The PDK used here is IHP SG13G2 with a modified .lib file: the timing, capacitance and power values were changed, while the .lef, .gds and wire RC files are unchanged. All results below are for the modified .lib, and differ from what the original PDK gives.

===== src/rtl/seg7_scan_display.sv =====
// Four-digit multiplexed 7-segment driver: accepts a binary value by valid/ready,
// converts it to BCD with a serial double-dabble and scans it out with blanking.
module seg7_scan_display #(
  parameter int REFRESH_DIV  = 50000,
  parameter int BLANK_CYCLES = 500,
  parameter bit SEG_ACT_LOW  = 1'b1,
  parameter bit AN_ACT_LOW   = 1'b1
) (
  input  logic        clk,
  input  logic        rst,
  input  logic [13:0] value,
  input  logic [3:0]  dp_en,
  input  logic        value_valid,
  output logic        value_ready,
  output logic [6:0]  seg,
  output logic        dp,
  output logic [3:0]  an
);

  localparam int DW = $clog2(REFRESH_DIV + 1);
  localparam logic [DW-1:0] DIV_MAX   = DW'(REFRESH_DIV - 1);
  localparam logic [DW-1:0] BLANK_END = DW'(BLANK_CYCLES);

  localparam logic [0:0] ST_IDLE  = 1'b0;
  localparam logic [0:0] ST_SHIFT = 1'b1;

  logic [0:0]  state;
  logic [13:0] shift_bin;
  logic [15:0] shift_bcd;
  logic [3:0]  shift_cnt;
  logic [3:0]  dp_lat;
  logic        ovf_lat;
  logic [15:0] disp_bcd;
  logic [3:0]  disp_dp;
  logic        disp_ovf;

  logic [15:0] bcd_adj;
  logic [15:0] bcd_next;
  logic [13:0] bin_next;

  // Double-dabble step: add 3 to every nibble >= 5, then shift the whole pair left.
  always_comb begin
    bcd_adj = shift_bcd;
    for (int i = 0; i < 4; i++) begin
      if (shift_bcd[4*i +: 4] >= 4'd5) bcd_adj[4*i +: 4] = shift_bcd[4*i +: 4] + 4'd3;
    end
  end

  assign {bcd_next, bin_next} = {bcd_adj[14:0], shift_bin, 1'b0};

  always_ff @(posedge clk) begin
    if (rst) begin
      state       <= ST_IDLE;
      value_ready <= 1'b0;
      shift_bin   <= '0;
      shift_bcd   <= '0;
      shift_cnt   <= '0;
      dp_lat      <= '0;
      ovf_lat     <= 1'b0;
      disp_bcd    <= '0;
      disp_dp     <= '0;
      disp_ovf    <= 1'b0;
    end else begin
      case (state)
        ST_IDLE: begin
          value_ready <= 1'b1;
          if (value_valid && value_ready) begin
            shift_bin   <= value;
            shift_bcd   <= '0;
            shift_cnt   <= '0;
            dp_lat      <= dp_en;
            ovf_lat     <= (value > 14'd9999);
            value_ready <= 1'b0;
            state       <= ST_SHIFT;
          end
        end
        default: begin
          shift_bcd <= bcd_next;
          shift_bin <= bin_next;
          shift_cnt <= shift_cnt + 4'd1;
          // Last shift: commit digits, dp and overflow together so the display never tears.
          if (shift_cnt == 4'd13) begin
            disp_bcd    <= bcd_next;
            disp_dp     <= dp_lat;
            disp_ovf    <= ovf_lat;
            value_ready <= 1'b1;
            state       <= ST_IDLE;
          end
        end
      endcase
    end
  end

  function automatic logic [6:0] seg_encode(input logic [3:0] d);
    case (d)
      4'd0:    seg_encode = 7'h3F;
      4'd1:    seg_encode = 7'h06;
      4'd2:    seg_encode = 7'h5B;
      4'd3:    seg_encode = 7'h4F;
      4'd4:    seg_encode = 7'h66;
      4'd5:    seg_encode = 7'h6D;
      4'd6:    seg_encode = 7'h7D;
      4'd7:    seg_encode = 7'h07;
      4'd8:    seg_encode = 7'h7F;
      4'd9:    seg_encode = 7'h6F;
      default: seg_encode = 7'h00;
    endcase
  endfunction

  logic [DW-1:0] div;
  logic [1:0]    slot;
  logic [3:0]    lz_blank;
  logic [3:0]    cur_digit;
  logic [6:0]    pat;
  logic          dp_on;
  logic [3:0]    an_on;

  // A digit is a leading zero when it and every digit above it are zero; digit 0 always shows.
  always_comb begin
    lz_blank    = 4'b0000;
    lz_blank[3] = (disp_bcd[15:12] == 4'd0);
    lz_blank[2] = lz_blank[3] && (disp_bcd[11:8] == 4'd0);
    lz_blank[1] = lz_blank[2] && (disp_bcd[7:4] == 4'd0);
  end

  always_comb begin
    cur_digit = disp_bcd[{slot, 2'b00} +: 4];
    pat       = disp_ovf ? 7'h40 : (lz_blank[slot] ? 7'h00 : seg_encode(cur_digit));
    dp_on     = disp_dp[slot];
    an_on     = 4'b0001 << slot;
    if (div < BLANK_END) begin
      pat   = 7'h00;
      dp_on = 1'b0;
      an_on = 4'b0000;
    end
  end

  always_ff @(posedge clk) begin
    if (rst) begin
      div  <= '0;
      slot <= 2'd0;
      an   <= {4{AN_ACT_LOW}};
      seg  <= {7{SEG_ACT_LOW}};
      dp   <= SEG_ACT_LOW;
    end else begin
      an  <= an_on ^ {4{AN_ACT_LOW}};
      seg <= pat ^ {7{SEG_ACT_LOW}};
      dp  <= dp_on ^ SEG_ACT_LOW;
      if (div == DIV_MAX) begin
        div  <= '0;
        slot <= slot + 2'd1;
      end else begin
        div <= div + 1'b1;
      end
    end
  end

endmodule


===== config.mk =====
export PLATFORM = ihp-sg13g2
export DESIGN_NAME = seg7_scan_display
export DESIGN_NICKNAME = d
export VERILOG_FILES = /design/src/rtl/seg7_scan_display.sv
export SDC_FILE = /design/constraint.sdc
export NUM_CORES = 1
export LEC_CHECK = 0
export BUFFER_PORTS_ARGS = -buffer_cell sg13g2_buf_2
export CORE_ASPECT_RATIO = 1.2
export CORE_MARGIN = 20
export CORE_UTILIZATION = 31
export DETAILED_ROUTE_END_ITERATION = 12
export GPL_TIMING_DRIVEN = 1
export HOLD_SLACK_MARGIN = 0.08
export LIB_FILES = /design/modified/sg13g2_stdcell_typ_1p20V_25C.lib
export PLACE_DENSITY_LB_ADDON = 0.05
export SLEW_MARGIN = 0
export SYNTH_ARGS = -nofsm -noshare
export SYNTH_HDL_FRONTEND = slang
export SYNTH_SLANG_ARGS = --single-unit
export TNS_END_PERCENT = 5

===== constraint.sdc =====
create_clock -name clk -period 2.3 [get_ports clk]
set_clock_uncertainty 0.05 [all_clocks]
set_input_delay 0.345 -clock clk [delete_from_list [all_inputs] [get_ports clk]]
set_output_delay 0.345 -clock clk [all_outputs]
set_load 0.01 [all_outputs]

===== ihp-sg13g2_excerpts/config.mk =====
# Excerpt of ihp-sg13g2/config.mk
# A value set with ?= is a default, which the design's own settings replace.
export DONT_USE_CELLS += \
sg13g2_lgcp_1 \
sg13g2_sighold \
sg13g2_slgcp_1 \
sg13g2_dfrbp_2
export IO_PLACER_V ?= Metal2
export IO_PLACER_H ?= Metal3
export MIN_ROUTING_LAYER    ?= Metal2
export MAX_ROUTING_LAYER    ?= Metal5

===== ihp-sg13g2_excerpts/tech.lef =====
# Excerpt of ihp-sg13g2/lef/sg13g2_tech.lef
LAYER Metal2
  TYPE ROUTING ;
  DIRECTION VERTICAL ;
  PITCH 0.48 ;
  WIDTH 0.20 ;
END Metal2
LAYER Metal3
  TYPE ROUTING ;
  DIRECTION HORIZONTAL ;
  PITCH 0.42 ;
  WIDTH 0.20 ;
END Metal3
LAYER Metal4
  TYPE ROUTING ;
  DIRECTION VERTICAL ;
  PITCH 0.48 ;
  WIDTH 0.20 ;
END Metal4
LAYER Metal5
  TYPE ROUTING ;
  DIRECTION HORIZONTAL ;
  PITCH 0.42 ;
  WIDTH 0.20 ;
END Metal5
# Excerpt of ihp-sg13g2/lef/sg13g2_stdcell.lef
SITE CoreSite
  CLASS CORE ;
  SIZE 0.48 BY 3.78 ;
END CoreSite

===== ihp-sg13g2_excerpts/setRC.tcl =====
# Excerpt of ihp-sg13g2/setRC.tcl
# Resistance in kohm and capacitance in pF, per um of wire. Final timing uses extracted values instead.
set_layer_rc -layer Metal2 -resistance 2.53519E-03 -capacitance 1.69121E-04
set_layer_rc -layer Metal3 -resistance 1.54329E-03 -capacitance 1.82832E-04
set_layer_rc -layer Metal4 -resistance 6.31424E-04 -capacitance 1.66454E-04
set_layer_rc -layer Metal5 -resistance 6.84051E-04 -capacitance 8.57431E-05
set_wire_rc -signal -resistance 2.07259E-03 -capacitance 1.73072E-04
set_wire_rc -clock -resistance 2.48603E-03 -capacitance 1.44812E-04

===== ihp-sg13g2_excerpts/modified/cells.lib =====
/* modified .lib (not the original values) */
/* An excerpt, not the whole library; the values are the modified ones that the flow read. It holds,
   for a selection of cell families, the type with the most total area after synthesis (run 1). Some
   cells of the worst setup path after layout (run 1) are included. Delay tables are given for some
   arcs of that path, cut to the rows and columns near its slews and loads. Where several tables fit
   an arc's edges, the slowest sets its delay; tables that set no delay on this path are left out.
   Further tables are examples, with their first few index points only. Other cells, attributes and
   tables are omitted. */
/* /design/modified/sg13g2_stdcell_typ_1p20V_25C.lib (modified) */
library (sg13g2_stdcell_typ_1p20V_25C) {
  delay_model : table_lookup;
  capacitive_load_unit (1,pf);
  leakage_power_unit : "1pW";
  time_unit : "1ns";
  voltage_unit : "1V";
  input_threshold_pct_fall : 50;
  input_threshold_pct_rise : 50;
  nom_voltage : 1.2;
  output_threshold_pct_fall : 50;
  output_threshold_pct_rise : 50;
  slew_lower_threshold_pct_fall : 20;
  slew_lower_threshold_pct_rise : 20;
  slew_upper_threshold_pct_fall : 80;
  slew_upper_threshold_pct_rise : 80;
  power_lut_template (POWER_7x7ds1) {
    variable_1 : input_transition_time;
    variable_2 : total_output_net_capacitance;
  }
  lu_table_template (TIMING_DELAY_7x7ds1) {
    variable_1 : input_net_transition;
    variable_2 : total_output_net_capacitance;
  }
  power_lut_template (passive_POWER_7x1ds1) {
    variable_1 : input_transition_time;
  }
  cell (sg13g2_a21oi_1) {
    area : 9.072;
    cell_leakage_power : 115.622;
    pin (Y) {
      direction : "output";
      function : "!((A1*A2)+B1)";
      max_capacitance : 0.3;
      internal_power () {
        related_pin : "B1";
        rise_power (POWER_7x7ds1) {
          index_1 ("0.0186, 0.0966, 0.174");
          index_2 ("0.001, 0.0234");
          values ( \
            "0.0019843, 0.00238021", \
            "0.00193171, 0.00216001", \
            "0.00206797, 0.00209228" \
          );
        }
      }
    }
    pin (A1) {
      direction : "input";
      capacitance : 0.00277281;
    }
    pin (A2) {
      direction : "input";
      capacitance : 0.00280553;
    }
    pin (B1) {
      direction : "input";
      capacitance : 0.00264803;
    }
  }
  cell (sg13g2_a22oi_1) {
    area : 10.8486;
    pin (Y) {
      direction : "output";
      function : "!((A1*A2)+(B1*B2))";
      max_capacitance : 0.3;
      timing () {
        related_pin : "A2";
        timing_sense : negative_unate;
        timing_type : combinational;
        when : "(A1 * B1)";
        cell_rise (TIMING_DELAY_7x7ds1) {
          index_1 ("0.0966, 0.174");
          index_2 ("0.001, 0.0234, 0.039");
          values ( \
            "0.119783, 0.295996, 0.413929", \
            "0.144422, 0.333143, 0.451951" \
          );
        }
      }
    }
    pin (A1) {
      direction : "input";
      capacitance : 0.00285532;
    }
    pin (A2) {
      direction : "input";
      capacitance : 0.00284803;
    }
    pin (B1) {
      direction : "input";
      capacitance : 0.00279484;
    }
    pin (B2) {
      direction : "input";
      capacitance : 0.00277416;
    }
  }
  cell (sg13g2_and2_1) {
    area : 9.072;
    cell_leakage_power : 122.473;
    pin (X) {
      direction : "output";
      function : "(A*B)";
      max_capacitance : 0.3;
      timing () {
        related_pin : "A";
        timing_sense : positive_unate;
        timing_type : combinational;
        cell_rise (TIMING_DELAY_7x7ds1) {
          index_1 ("0.0186, 0.0966, 0.174");
          index_2 ("0.001, 0.0234");
          values ( \
            "0.116021, 0.236394", \
            "0.172353, 0.294429", \
            "0.209319, 0.332841" \
          );
        }
      }
    }
    pin (A) {
      direction : "input";
      capacitance : 0.00203405;
    }
    pin (B) {
      direction : "input";
      capacitance : 0.0020289;
    }
  }
  cell (sg13g2_buf_1) {
    area : 7.2576;
    cell_leakage_power : 77.2219;
    pin (X) {
      direction : "output";
      function : "A";
      max_capacitance : 0.3;
      timing () {
        related_pin : "A";
        timing_sense : positive_unate;
        timing_type : combinational;
        cell_rise (TIMING_DELAY_7x7ds1) {
          index_1 ("0.0186, 0.0966");
          index_2 ("0.001, 0.0234");
          values ( \
            "0.0854855, 0.198342", \
            "0.142716, 0.256672" \
          );
        }
      }
    }
    pin (A) {
      direction : "input";
      capacitance : 0.00190125;
    }
  }
  cell (sg13g2_dfrbpq_1) {
    area : 48.9888;
    cell_leakage_power : 449.254;
    pin (Q) {
      direction : "output";
      function : "IQ";
      max_capacitance : 0.3;
      timing () {
        related_pin : "CLK";
        timing_sense : non_unate;
        timing_type : rising_edge;
        cell_rise (TIMING_DELAY_7x7ds1) {
          index_1 ("0.0186, 0.0966, 0.174");
          index_2 ("0.039, 0.0648");
          values ( \
            "0.484716, 0.616238", \
            "0.554735, 0.685602", \
            "0.601468, 0.732315" \
          );
        }
      }
    }
    pin (CLK) {
      direction : "input";
      capacitance : 0.00185569;
      internal_power () {
        rise_power (passive_POWER_7x1ds1) {
          index_1 ("0.0186, 0.0966, 0.174");
          values ( \
            "0.0079537, 0.00767556, 0.00769457" \
          );
        }
      }
    }
    pin (D) {
      direction : "input";
      capacitance : 0.000951145;
    }
    pin (RESET_B) {
      direction : "input";
      capacitance : 0.00340806;
    }
    ff (IQ,IQN) {
      clear : "RESET_B'";
      clocked_on : "CLK";
      next_state : "D";
    }
  }
  cell (sg13g2_inv_1) {
    area : 5.4432;
    cell_leakage_power : 56.7029;
    pin (Y) {
      direction : "output";
      function : "!(A)";
      max_capacitance : 0.3;
      timing () {
        related_pin : "A";
        timing_sense : negative_unate;
        timing_type : combinational;
        cell_rise (TIMING_DELAY_7x7ds1) {
          index_1 ("0.0186, 0.0966");
          index_2 ("0.001, 0.0234");
          values ( \
            "0.0312583, 0.129043", \
            "0.0605468, 0.193616" \
          );
        }
      }
    }
    pin (A) {
      direction : "input";
      capacitance : 0.00278143;
    }
  }
  cell (sg13g2_mux4_1) {
    area : 38.1024;
    cell_leakage_power : 376.63;
    pin (X) {
      direction : "output";
      function : "(A0*(!S0*!S1))+(A1*(S0*!S1))+(A2*(!S0*S1))+(A3*(S0*S1))";
      max_capacitance : 0.3;
      timing () {
        related_pin : "S0";
        timing_sense : negative_unate;
        timing_type : combinational;
        when : "(A2 * !A3 * S1)";
        cell_fall (TIMING_DELAY_7x7ds1) {
          index_1 ("0.174, 0.3294, 0.6408, 1.263");
          index_2 ("0.0234, 0.039");
          values ( \
            "0.405076, 0.452552", \
            "0.449073, 0.496356", \
            "0.515462, 0.562588", \
            "0.612037, 0.65958" \
          );
        }
      }
    }
    pin (A0) {
      direction : "input";
      capacitance : 0.00230939;
    }
    pin (A1) {
      direction : "input";
      capacitance : 0.00229058;
    }
    pin (A2) {
      direction : "input";
      capacitance : 0.00230827;
    }
    pin (A3) {
      direction : "input";
      capacitance : 0.00235953;
    }
    pin (S0) {
      direction : "input";
      capacitance : 0.00684649;
    }
    pin (S1) {
      direction : "input";
      capacitance : 0.00416498;
    }
  }
  cell (sg13g2_nand2_1) {
    area : 7.2576;
    cell_leakage_power : 82.8705;
    pin (Y) {
      direction : "output";
      function : "!(A*B)";
      max_capacitance : 0.3;
      timing () {
        related_pin : "A";
        timing_sense : negative_unate;
        timing_type : combinational;
        cell_rise (TIMING_DELAY_7x7ds1) {
          index_1 ("0.0186, 0.0966");
          index_2 ("0.001, 0.0234, 0.039");
          values ( \
            "0.0268072, 0.102495, 0.153513", \
            "0.0515726, 0.152825, 0.205663" \
          );
        }
      }
      internal_power () {
        related_pin : "B";
        rise_power (POWER_7x7ds1) {
          index_1 ("0.0186, 0.0966");
          index_2 ("0.001, 0.0234");
          values ( \
            "0.00117007, 0.00125857", \
            "0.00107857, 0.00117692" \
          );
        }
      }
    }
    pin (A) {
      direction : "input";
      capacitance : 0.00259734;
    }
    pin (B) {
      direction : "input";
      capacitance : 0.00268031;
    }
  }
  cell (sg13g2_nor2_1) {
    area : 7.2576;
    cell_leakage_power : 63.8511;
    pin (Y) {
      direction : "output";
      function : "!(A+B)";
      max_capacitance : 0.3;
    }
    pin (A) {
      direction : "input";
      capacitance : 0.00240214;
    }
    pin (B) {
      direction : "input";
      capacitance : 0.00230606;
    }
  }
  cell (sg13g2_nor2b_1) {
    area : 9.072;
    pin (Y) {
      direction : "output";
      function : "!(A+!B_N)";
      max_capacitance : 0.3;
      timing () {
        related_pin : "B_N";
        timing_sense : positive_unate;
        timing_type : combinational;
        cell_rise (TIMING_DELAY_7x7ds1) {
          index_1 ("0.0966, 0.174");
          index_2 ("0.001, 0.0234, 0.039");
          values ( \
            "0.192935, 0.433683, 0.598512", \
            "0.23239, 0.473469, 0.638238" \
          );
        }
      }
    }
    pin (A) {
      direction : "input";
      capacitance : 0.00230955;
    }
    pin (B_N) {
      direction : "input";
      capacitance : 0.00179008;
    }
  }
  cell (sg13g2_o21ai_1) {
    area : 9.072;
    cell_leakage_power : 110.177;
    pin (Y) {
      direction : "output";
      function : "!((A1+A2)*B1)";
      max_capacitance : 0.3;
      timing () {
        related_pin : "A2";
        timing_sense : negative_unate;
        timing_type : combinational;
        cell_fall (TIMING_DELAY_7x7ds1) {
          index_1 ("0.0966, 0.174");
          index_2 ("0.001, 0.0234");
          values ( \
            "0.0663195, 0.178865", \
            "0.0797876, 0.209511" \
          );
        }
      }
    }
    pin (A1) {
      direction : "input";
      capacitance : 0.00337155;
    }
    pin (A2) {
      direction : "input";
      capacitance : 0.0033406;
    }
    pin (B1) {
      direction : "input";
      capacitance : 0.00320963;
    }
  }
  cell (sg13g2_or2_1) {
    area : 9.072;
    pin (X) {
      direction : "output";
      function : "(A+B)";
      max_capacitance : 0.3;
      timing () {
        related_pin : "B";
        timing_sense : positive_unate;
        timing_type : combinational;
        cell_fall (TIMING_DELAY_7x7ds1) {
          index_1 ("0.0186, 0.0966, 0.174");
          index_2 ("0.001, 0.0234, 0.039");
          values ( \
            "0.116982, 0.205081, 0.253845", \
            "0.160449, 0.249725, 0.298931", \
            "0.191277, 0.282613, 0.332136" \
          );
        }
      }
    }
    pin (A) {
      direction : "input";
      capacitance : 0.0017775;
    }
    pin (B) {
      direction : "input";
      capacitance : 0.00165393;
    }
  }
  cell (sg13g2_or4_1) {
    area : 14.5152;
    cell_leakage_power : 86.8763;
    pin (X) {
      direction : "output";
      function : "(A+B+C+D)";
      max_capacitance : 0.3;
    }
    pin (A) {
      direction : "input";
      capacitance : 0.00186325;
    }
    pin (B) {
      direction : "input";
      capacitance : 0.00179795;
    }
    pin (C) {
      direction : "input";
      capacitance : 0.00177436;
    }
    pin (D) {
      direction : "input";
      capacitance : 0.00171525;
    }
  }
  cell (sg13g2_tiehi) {
    area : 7.2576;
    cell_leakage_power : 41.8076;
    pin (L_HI) {
      direction : "output";
      function : "1";
    }
  }
  cell (sg13g2_xor2_1) {
    area : 14.5152;
    cell_leakage_power : 129.372;
    pin (X) {
      direction : "output";
      function : "(A^B)";
      max_capacitance : 0.3;
      timing () {
        related_pin : "A";
        timing_sense : non_unate;
        timing_type : combinational;
        cell_rise (TIMING_DELAY_7x7ds1) {
          index_1 ("0.0186, 0.0966");
          index_2 ("0.001, 0.0234, 0.039");
          values ( \
            "0.0616625, 0.2002, 0.295085", \
            "0.0917066, 0.234955, 0.330148" \
          );
        }
      }
    }
    pin (A) {
      direction : "input";
      capacitance : 0.00413659;
    }
    pin (B) {
      direction : "input";
      capacitance : 0.00369764;
    }
  }
}

# results with the modified .lib
Word-level counts from Yosys, hierarchy flattened
Memory sizes are Yosys's and may differ from the RTL's.
Cells that the tools add are included.
{ "totals": {"rom_bits": 112, "output_inout_bits": 13, "latchBits": 0, "ram_bits": 0, "word_cells": 76, "mem_count": 1, "ff_bits": 92, "input_bits": 21} }
{ "op_classes": {"n_bitwise": 4, "mux": 25, "n_shift": 2, "n_lt_le_gt_ge": 7, "n_mul": 0, "n_addsub": 7, "n_div": 0, "n_eq_ne": 3, "reduce_logical": 11} }
{ "mem_list": {"columns": ["memory", "depth", "word_bits", "read_ports", "rd_clocked_by_memory_dff", "wr", "line_no", "text"], "rows": [
  ["(name not given)", 16, 7, 1, 0, 0, "95", "case (d)"]
]} }
{ "ops": {"columns": ["op", "n"], "rows": [
  ["$mux W16", 2],
  ["$mux W14", 2],
  ["$mux W4", 6],
  ["$mux W7", 3],
  ["$add A16 B1 Y16 const B", 1],
  ["$eq A16 B16 Y1 const B", 1],
  ["$ge A4 B3 Y1 const B", 4],
  ["$lt A16 B9 Y1 const B", 1],
  ["$shiftx A16 B5 Y4", 1],
  ["$gt A14 B14 Y1 const B", 1],
  ["$add A4 B2 Y4 const B", 3],
  ["$logic_not A4 Y1", 3],
  ["$mux W1", 9],
  ["$not A7 Y7", 1],
  ["$add A4 B1 Y4 const B", 1],
  ["$bmux W1 S2", 2],
  ["$eq A4 B4 Y1 const B", 1],
  ["$not A4 Y4", 1],
  ["$reduce_and A2 Y1", 2],
  ["$reduce_or A2 Y1", 2],
  ["$shl A1 B2 Y4 const A", 1],
  ["$add A3 B2 Y3 const B", 1],
  ["$logic_and A1 B1 Y1", 3],
  ["$lt A2 B3 Y1 const B", 1],
  ["5 further kinds", 6]
]} }

Depth between registers and ports, before layout
Gate-level depths: netlist (run 1).
{ "depth": {"ltp_word": 9, "depth_mapped": 8, "ltp_nobuf": 5} }

Least setup slack after synthesis (run 1)
No wires, ideal clock.
{ "synth_path": {"path_type": "register -> register", "from": "reg slot[0]", "to": "reg seg[6]", "path_buffers": 3, "stages_incl_launch_ff": 9, "t_arrival_ps": 1550, "slack_ps": 466, "path_cell_list": "dfrbpq_1 buf_8 mux4_1 buf_4 or2_1 buf_4 a22oi_1 nor2b_1 o21ai_1"} }
{ "synth_between": {"elab_chain_cells": 6, "elab_cells_between_ends": 8, "cone_classes": "1 x shift; 5 x mux; 1 x bitwise; 1 x memory"} }
{ "synth_rtl": {"columns": ["element", "line_no", "text"], "rows": [
  ["from (decl)", "111", "logic [1:0] slot;"],
  ["from (signal assigned)", "151", "slot <= slot + 2'd1;"],
  ["$shiftx A16 B5 Y4 / $bmux W1 S2 (equally long branches)", "127, 128", null],
  ["$mem_v2 Z16 W7 / $mux W1 (equally long branches)", null, null],
  ["$mux W7 (*) (2 in series)", "128", "pat = disp_ovf ? 7'h40 : (lz_blank[slot] ? 7'h00 : seg_encode(cur_digit));"],
  ["$mux W7 (*)", "131", "if (div < BLANK_END) begin"],
  ["$not A7 Y7 (no source line) (*)", null, null],
  ["to (signal assigned)", "143", "seg <= {7{SEG_ACT_LOW}};"],
  ["to (signal assigned)", "147", "seg <= pat ^ {7{SEG_ACT_LOW}};"],
  ["to (decl)", "15", "output logic [6:0] seg,"]
]} }
Mark *: on every way between the ends. The rest lies on a longest branch, timed or not. The select of a mux whose other input is x is not followed.
A chain may end at the register's enable or synchronous reset.

Worst setup path in the final report (run 1)
Same ends and word-level chain as after synthesis.

Use of the excerpt's cells after synthesis (run 1)
{ "synth_cell_usage": {"columns": ["lib_cell", "n", "area_um2"], "rows": [
  ["dfrbpq_1", 92, 4507.0],
  ["nand2_1", 81, 587.9],
  ["a21oi_1", 61, 553.4],
  ["nor2_1", 75, 544.3],
  ["o21ai_1", 22, 199.6],
  ["mux4_1", 5, 190.5],
  ["buf_1", 24, 174.2],
  ["xor2_1", 12, 174.2],
  ["a22oi_1", 13, 141.0],
  ["nor2b_1", 15, 136.1],
  ["and2_1", 7, 63.5],
  ["inv_1", 9, 49.0],
  ["or4_1", 2, 29.0],
  ["or2_1", 3, 27.2],
  ["tiehi", 1, 7.3],
  ["other types (19)", 114, 1478.7],
  ["total", 536, 8862.9]
]} }

Worst setup path after layout (run 1), arc by arc
Loads are pin plus wire capacitance. Wire resistance can move a delay away from a plain table lookup.
{ "layout_path_start": {"path_type": "register -> register", "launch_clock_arrival_ns": 0.5176} }
{ "layout_path_arcs": {"columns": ["lib_cell", "pins", "edges", "wire_delay_in_ns", "input_transition_ns", "fanout", "load_cap_pF", "arc_delay_ns"], "rows": [
  ["dfrbpq_1", "CLK to Q", "rise to rise", 0.0000, 0.0546, 6, 0.0573, 0.6090],
  ["mux4_1", "S0 to X", "rise to fall", 0.0016, 0.4321, 8, 0.0294, 0.4887],
  ["or2_1", "B to X", "fall to fall", 0.0005, 0.1442, 5, 0.0194, 0.2535],
  ["a22oi_1", "A2 to Y", "fall to rise", 0.0002, 0.1063, 1, 0.0030, 0.1384],
  ["nor2b_1", "B_N to Y", "rise to rise", 0.0000, 0.0988, 1, 0.0042, 0.2287],
  ["o21ai_1", "A2 to Y", "rise to fall", 0.0000, 0.1214, 1, 0.0031, 0.0819]
]} }
{ "layout_capture": {"t_arrival_ns": 2.3201, "t_required_ns": 2.5425, "slack_ns": 0.2224} }

# results with the modified .lib
==> flow_metrics.tcl, run 1 <==
set metrics [dict create \
    status "finished with violations" \
    violations "fanout limit" \
    netlist_instances 536 \
    hold_path.class "in -> reg" \
    r2r_slack_ns 0.22 \
    whs_ns 0.167 \
    slew_headroom_pct 80.7 \
    peakVddDrop_uv 3380 \
    start_util_pct 31.7 \
    grtUsagemetal4_pct 0 \
    grtUsagemetal3_pct 7.43 \
    antenna_cells 0 \
    tightest_slew_ns 0.483 \
    tns_ns 0 \
    ys_warn_count 1 \
    use_metal2_pct 12.5 \
    rsz0062_at_grt "false" \
    insertion_delay_ns 0.52 \
    die_x_microns 194 \
    dpl_cell_area_sq_um 9600 \
    ff2ff_path_depth 5 \
    setup_ws_ns 0.222 \
    h-tree-depth 4 \
    synth_flop_cell "dfrbpq_1" \
    maxSlewViolCount 0 \
    coreArea_sq_um 28000 \
    min_to "shift_bin[2]" \
    path_clk_slew_ns 0.05 \
    clockBufferDepth 2 \
    clock.fmax_ghz 0.481 \
    die_y_microns 225 \
    setup_viol 0 \
    drt_wl_total_microns 14900 \
    netlist_area_sq_um 8860 \
    regToRegEndpoint "seg[6]" \
    cp_max_fo 8 \
    drtAntennaViolNets 0 \
    place_ws_ns 0.164 \
    r2r_start "slot[0]" \
    cp.required_ns 2.54 \
    die-area_sq_um 43800 \
    drive_gt1_share_pct 11.7 \
    period_needed_ns 2.08 \
    drv_cap 0 \
    final_cell_mix "dfrbpq_1 (92), tiehi (92), nand2_1 (81), nor2_1 (75), a21oi_1 (61)" \
    p_per_area_nw_per_um2 278 \
    area_delta_synth_final_pct 18.3 \
    rows 48 \
    grt_overflow 0 \
    worst_setup_path_start_kind "flop" \
    grt_most_used_layer "Metal2" \
    root_buffer "buf_8" \
    arrival_ns 2.32 \
    taps 0 \
    startpoint "slot[0]" \
    grt_pass1_vias 3887 \
    hold_viol 0 \
    drv_fanout 1 \
    grt_use_total_pct 4.86 \
    cts_sinks 92 \
    via_per_inst 5.48 \
    fin_util_pct 37.5 \
    fill_cells 1848 \
    drc_errors 0 \
    final_nets 703 \
    pin_count 34 \
    antenna_found_initial 0 \
    synth_cell_type_count 34 \
    first_iter_violations 168 \
    cts_tree "done" \
    worst_setup_path_end_kind "flop" \
    numPortBuffers 33 \
    fin_area_sq_um 10500 \
    fin_crit_sh_pct 90.3 \
    grt_max_degree 17 \
    cts_buffers 17 \
    gp_congestion 0.482 \
    ys_seq_elements 92 \
    min_from "value[2]" \
    path_class "reg -> reg" \
    ys_seq_area_share_pct 50.9 \
    wl_per_cell_microns 21.8 \
    post-dp-hpwl_microns 11500 \
    worstHoldPathCells 5 \
    grt_pass1_wl_microns 24200 \
    vias 3751 \
    leakage_nw 821 \
    dr.pass1.iters 4 \
    synth_area_per_cell_sq_um 16.5 \
]
## per-layer routing
metal   vias to the layer above  wire length, microns
Metal1                     2074                     -
Metal2                     1642                  8480
Metal3                       35                  6220
Metal4                        0                   185
Metal5                        -                     0
## cell type report
| class | count | area [sq um] | area share, % |
|---|---|---|---|
| Timing Repair Buffer | 86 | 737 | 7.02 |
| Clock buffer | 21 | 778 | 7.42 |
| Multi-Input combinational cell | 384 | 3750 | 35.7 |
| Tie cell | 92 | 668 | 6.37 |
| Sequential cell | 92 | 4510 | 43.0 |
| Inverter | 9 | 49.0 | 0.467 |
## flip-flops by register name (all words and copies together) (netlist names), 4 cells and up
name,cells
an,4
disp_bcd,16
disp_dp,4
div,16
dp_lat,4
seg,7
shift_bcd,16
shift_bin,14
shift_cnt,4
## worst max-delay path, stage by stage, from the launching register on
cell	delay, ns
dfrbpq_1	0.61
mux4_1	0.49
or2_1	0.25
a22oi_1	0.14
nor2b_1	0.23
o21ai_1	0.08
## repair_timing
item                       CTS  global route
hold buffers                 5             0
setup buffers                0             3
hold endpoints to repair     5             0
setup endpoints to repair    0             8
resized for setup            0             1
## metrics by stage
stage          total power [W]  cells
2_1_floorplan          0.00166    627
3_3_place_gp           0.00169    655
3_5_place_dp           0.00169    655
4_1_cts                0.00296    681
5_1_grt                0.00305    684
6_report               0.00292    684
## Yosys cell counts, types with 2 or more instances
cell / n / area, sq um
dfrbpq_1: 92 / 4510
nand2_1: 81 / 588
nor2_1: 75 / 544
a21oi_1: 61 / 553
buf_1: 24 / 174
o21ai_1: 22 / 200
nand3_1: 16 / 145
nor2b_1: 15 / 136
a22oi_1: 13 / 141
nor3_2: 13 / 212
buf_2: 12 / 109
xor2_1: 12 / 174
nor3_1: 10 / 90.7
buf_4: 9 / 131
inv_1: 9 / 49.0
nor2_2: 9 / 98.0
xnor2_1: 9 / 131
and2_1: 7 / 63.5
mux2_1: 7 / 127
nand4_1: 7 / 76.2
a21o_1: 5 / 63.5
mux4_1: 5 / 191
buf_8: 4 / 94.3
nand2b_1: 3 / 27.2
nor4_1: 3 / 32.7
or2_1: 3 / 27.2
nor4_2: 2 / 43.5
or4_1: 2 / 29.0
## how the worst max path moves through the flow
stage / end / slack, ns / depth (start not counted)
after floorplan: seg[6] / 0.47 / 8
after global placement: div[11] / 0.18 / 5
after detailed placement: div[11] / 0.16 / 5
after CTS: div[11] / 0.13 / 5
after global routing: div[12] / 0.008 / 5
final: seg[6] / 0.22 / 5
## kinds of logic (layout without fill, tap and decap cells)
kind of cell	count (synthesis)	after routing	synth area share, %
AOI/OAI and AO/OA	101	101	10.8
xor gates and xnor gates	21	21	3.44
buffers and inverters	59	116	6.80
DFF	92	92	50.9
muxes	12	12	3.58
other	1	92	0.0819
and+or+nand+nor	250	250	24.4
## where the power goes
group	internal (W)	switching, W
registers	0.00155	0.0000104
logic	0.0000342	0.0000777
clock network	0.000833	0.000412
total	0.00242	0.000500
Power figures use the tool's default switching activity.
==> run 2, diff against run 1 <==
--- a/config.mk
+++ b/config.mk
@@ -6,7 +6,6 @@
 export NUM_CORES = 1
 export LEC_CHECK = 0
 export BUFFER_PORTS_ARGS = -buffer_cell sg13g2_buf_2
-export CORE_ASPECT_RATIO = 1.2
 export CORE_MARGIN = 20
 export CORE_UTILIZATION = 31
 export DETAILED_ROUTE_END_ITERATION = 12
# results with the modified .lib
==> run 2 against run 1 <==
- the flow still finishes with violations (fanout limit)
- register-to-register slack about the same
- die area shrank 0.13%
- combinational power hardly changed
- worst hold slack got worse by 0.056 ns
- sequential cell count is the same
- via count is essentially flat
==> flow_metrics.tcl, run 2 (synthesis gave the netlist of run 1 again) <==
set metrics [dict create \
    worst_setup_path_start_kind "flop" \
    post_cts.repair.setup_buffers 0 \
    final_nets 703 \
    final_cell_mix "dfrbpq_1 (92), tiehi (92), nand2_1 (81), nor2_1 (75), a21oi_1 (61)" \
    cts_tree "done" \
    fin_crit_sh_pct 90.3 \
    max_stage_delay_ns 0.41 \
    fill_cells 1807 \
    grt_max_degree 17 \
    pin_count 34 \
    path_cells "nand4_1 -> nor4_2 -> or2_1 -> buf_1 -> nor2_1" \
    die-area_sq_um 43700 \
    hold_path.class "in -> reg" \
    tightest_slew_ns 0.430 \
    violations "fanout limit" \
    grt_pass1_vias 3926 \
    drv_cap 0 \
    setup_viol 0 \
    drv_fanout 1 \
    period_needed_ns 2.08 \
    drtAntennaViolNets 0 \
    wl_metal2_microns 8140 \
    cts_buffers 17 \
    gp_congestion 0.508 \
    tns_ns 0 \
    cp_max_fo 7 \
    cp.required_ns 2.54 \
    reg_top3 "disp_bcd: 16 flops, div: 16 flops, shift_bcd: 16 flops" \
    path_clk_slew_ns 0.05 \
    worst_setup_path_end_kind "flop" \
    grt_use_total_pct 4.78 \
    maxSlewViolCount 0 \
    wl_metal3_microns 6520 \
    die_x_microns 209 \
    h-tree-depth 4 \
    antenna_found_initial 0 \
    slew_headroom_pct 82.8 \
    drc_errors 0 \
    drt_wl_total_microns 14800 \
    area_delta_synth_final_pct 18.3 \
    first_iter_violations 131 \
    arrival_ns 2.32 \
    hold_viol 0 \
    post-dp-hpwl_microns 11400 \
    insertion_delay_ns 0.52 \
    grt_overflow 0 \
    drive_gt1_share_pct 11.7 \
    clock.fmax_ghz 0.481 \
    status "finished with violations" \
    start_util_pct 31.6 \
    numPortBuffers 33 \
    dr.max_layer_used "Metal4" \
    vias 3748 \
    root_buffer "buf_8" \
    p_per_area_nw_per_um2 278 \
    cts_sinks 92 \
    ff_latch_area_sq_um 4510 \
    taps 0 \
    dr_wl_metal4_microns 94 \
    rsz0062_at_grt "false" \
    dr.pass1.iters 4 \
    clockBufferDepth 2 \
    rows 44 \
    antenna_cells 0 \
    via_per_inst 5.48 \
    slowest_stage "dfrbpq_1" \
    wl_per_cell_microns 21.6 \
    grt_pass1_wl_microns 24200 \
    die_y_microns 209 \
    leakage_nw 830 \
    coreArea_sq_um 28000 \
    path_class "reg -> reg" \
    multiInputGateArea_sq_um 3750 \
    whs_ns 0.111 \
    peakVddDrop_uv 2750 \
]
==> run 2: power breakdown <==
group | switching (W) | internal, W | total [W]
Combinational | 0.0000776 | 0.0000346 | 0.000112
Sequential | 0.0000106 | 0.00155 | 0.00156
Clock | 0.000411 | 0.000833 | 0.00124
Total | 0.000499 | 0.00242 | 0.00292
==> run 2: worst paths after layout <==
kind           start       end  slack, ns  cells past startpoint
min reg2reg  ovf_lat  disp_ovf       0.47                      2
max reg2reg   div[0]   div[12]       0.22                      5
min              rst   slot[1]       0.11                      2
max           div[0]   div[12]       0.22                      5
==> run 2: layer usage <==
layer	global-route usage (%)	vias to the layer above
Metal4	0	0
Metal5	0	-
Metal2	12.0	1658
Metal3	7.63	19
Metal1	-	2071
==> run 2: cell type report <==
class	count	share of cell area [%]
Tie cell	92	6.37
Multi-Input combinational cell	384	35.7
Inverter	9	0.467
Sequential cell	92	43.0
Timing Repair Buffer	86	7.04
Clock buffer	21	7.42
==> run 2: stage by stage <==
stage | worst slack (ns) | cells | total power (W) | area [sq um] | util, %
2_1_floorplan | 0.466 | 627 | 0.00166 | 9520 | -
3_3_place_gp | 0.263 | 658 | 0.00169 | 9630 | 34.4
3_5_place_dp | 0.225 | 658 | 0.00169 | 9630 | 34.4
4_1_cts | 0.197 | 684 | 0.00296 | 10500 | 37.4
5_1_grt | 0.0501 | 684 | 0.00304 | 10500 | 37.4
6_report | 0.223 | 684 | 0.00292 | 10500 | 37.4
==> run 2: critical path: cells and delay by family (launching register included) <==
family / cells / cell delay, ns
DFF: 1 / 0.41
buffers and inverters: 1 / 0.24
and+or+nand+nor: 4 / 1.15
==> run 2: timing repair <==
item | 4_1_cts | 5_1_grt
resized for setup | 0 | 0
hold buffers | 5 | 0
endpoints found under the hold margin | 5 | 0
==> run 3, diff against run 2 <==
--- a/config.mk
+++ b/config.mk
@@ -6,7 +6,6 @@
 export NUM_CORES = 1
 export LEC_CHECK = 0
 export BUFFER_PORTS_ARGS = -buffer_cell sg13g2_buf_2
-export CORE_MARGIN = 20
 export CORE_UTILIZATION = 31
 export DETAILED_ROUTE_END_ITERATION = 12
 export GPL_TIMING_DRIVEN = 1
# results with the modified .lib
==> run 3 against run 2 <==
- combinational power is essentially flat
- non-clock buffer count is the same
- highest routed layer unchanged
- die area shrank 4.7%
- utilization is essentially flat
- first-iteration DRC count grew 21%
- register-to-register slack gained 0.02 ns
- global-route usage grew 0.18 points
- critical path type unchanged
- critical path depth is the same
- the run still ends with fanout limit unresolved
- clock power is essentially flat
==> flow_metrics.tcl, run 3 (synthesis gave the netlist of run 1 again) <==
set metrics [dict create \
    taps 0 \
    area_delta_synth_final_pct 18.3 \
    use_metal2_pct 12.5 \
    drc_errors 0 \
    grt_pass1_wl_microns 23700 \
    hold_viol 0 \
    peakVddDrop_uv 7290 \
    violations "fanout limit" \
    worstHoldPathCells 2 \
    final_cell_mix "tiehi (92), dfrbpq_1 (91), nand2_1 (81), nor2_1 (75), a21oi_1 (61)" \
    drv_cap 0 \
    cp_max_fo 8 \
    max_stage_delay_ns 0.61 \
    h-tree-depth 4 \
    via_per_inst 5.34 \
    gp_congestion 0.470 \
    leakage_nw 827 \
    cts_tree "done" \
    hold_path.class "in -> reg" \
    reg_top3 "disp_bcd: 16 flops, div: 16 flops, shift_bcd: 16 flops" \
    r2r_start "slot[0]" \
    grt_overflow 0 \
    layout.cells.most_common "tiehi" \
    status "finished with violations" \
    grt_use_total_pct 4.96 \
    grtUsagemetal3_pct 7.84 \
    arrival_ns 2.31 \
    cts_sinks 92 \
    final_nets 703 \
    cp.required_ns 2.55 \
    worst_setup_path_end_kind "flop" \
    p_per_area_nw_per_um2 278 \
    drt_wl_total_microns 14700 \
    start_util_pct 31.6 \
    die_y_microns 204 \
    clock.fmax_ghz 0.486 \
    min_to "slot[1]" \
    root_buffer "buf_8" \
    path_cells "mux4_1 -> or2_1 -> a22oi_1 -> nor2b_1 -> o21ai_1" \
    rows 44 \
    ff2ff_path_depth 5 \
    fin_cells 684 \
    tns_ns 0 \
    numPortBuffers 33 \
    path_clk_slew_ns 0.05 \
    fin_util_pct 37.4 \
    grt_pass1_vias 3787 \
    fill_cells 1835 \
    setup_viol 0 \
    drtAntennaViolNets 0 \
    tightest_slew_ns 0.434 \
    post-dp-hpwl_microns 11400 \
    grtUsagemetal4_pct 0 \
    insertion_delay_ns 0.51 \
    post_cts.repair.setup_buffers 0 \
    worst_setup_path_start_kind "flop" \
    fin_crit_sh_pct 89.5 \
    regToRegEndpoint "seg[6]" \
    wl_per_cell_microns 21.5 \
    grt_most_used_layer "Metal2" \
    rsz0062_at_grt "false" \
    cts_buffers 17 \
    path_class "reg -> reg" \
    antenna_found_initial 0 \
    maxSlewViolCount 0 \
    whs_ns 0.155 \
    drv_fanout 1 \
    period_needed_ns 2.06 \
    grt_max_degree 17 \
    die-area_sq_um 41700 \
    min_from "rst" \
    slowest_stage "dfrbpq_1" \
    drive_gt1_share_pct 11.8 \
    clockBufferDepth 2 \
    dr.pass1.iters 4 \
    vias 3655 \
    coreArea_sq_um 28000 \
    slew_headroom_pct 82.7 \
    pin_count 34 \
    die_x_microns 204 \
    antenna_cells 0 \
    r2r_slack_ns 0.24 \
    dp.cells 658 \
    first_iter_violations 159 \
]
-- run 3: cell count changes in the layout (fill, tap and decap cells not counted) --
cell      delta
dfrbpq_1     -1
dfrbpq_2     +1
-- run 3: per-layer routing --
layer | up-vias | wire length (microns) | part of all wire [%]
Metal5 | - | 0 | 0
Metal4 | 0 | 125 | 0.85
Metal3 | 28 | 6510 | 44
Metal2 | 1558 | 8100 | 55
Metal1 | 2069 | - | -
-- run 3: final cells by class --
class                           count  area, sq um  share of cell area [%]
Clock buffer                       21          778                    7.42
Timing Repair Buffer               86          738                    7.04
Inverter                            9         49.0                   0.467
Multi-Input combinational cell    384         3750                    35.7
Tie cell                           92          668                    6.37
Sequential cell                    92         4510                    43.0
-- run 3: repair_timing --
item | CTS | global route
gates resized for setup | 0 | 3
endpoints found under the hold margin | 5 | 0
hold buffers | 5 | 0
setup endpoints to repair | 0 | 11
-- run 3: power by group --
| part | internal (W) | switching, W |
|---|---|---|
| Combinational | 0.0000341 | 0.0000750 |
| Clock | 0.000833 | 0.000411 |
| Sequential | 0.00155 | 0.0000118 |
| Total | 0.00242 | 0.000498 |
-- run 3: stage by stage --
step	power (W)	area [sq um]	worst slack, ns
after CTS	0.00296	10500	0.158
after global placement	0.00169	9620	0.241
after detailed placement	0.00169	9620	0.191
after global routing	0.00304	10500	0.00654
final	0.00291	10500	0.242
after floorplan	0.00166	9520	0.466
-- run 3: critical path: cells and delay by family, from the launching register on --
family	cells	cell delay, ns
multiplexers	1	0.49
AO/OA/AOI/OAI	2	0.20
AND/OR/NAND/NOR	2	0.48
flip-flops	1	0.61
-- run 3: worst max-delay path by stage --
stage / start / to / cells past startpoint
after CTS: shift_cnt[0] / disp_bcd[6] / 6
after floorplan: slot[0] / seg[6] / 8
after detailed placement: shift_cnt[0] / disp_dp[3] / 6
final: slot[0] / seg[6] / 5
after global placement: shift_cnt[0] / disp_dp[2] / 6
after global routing: state / shift_bcd[5] / 6
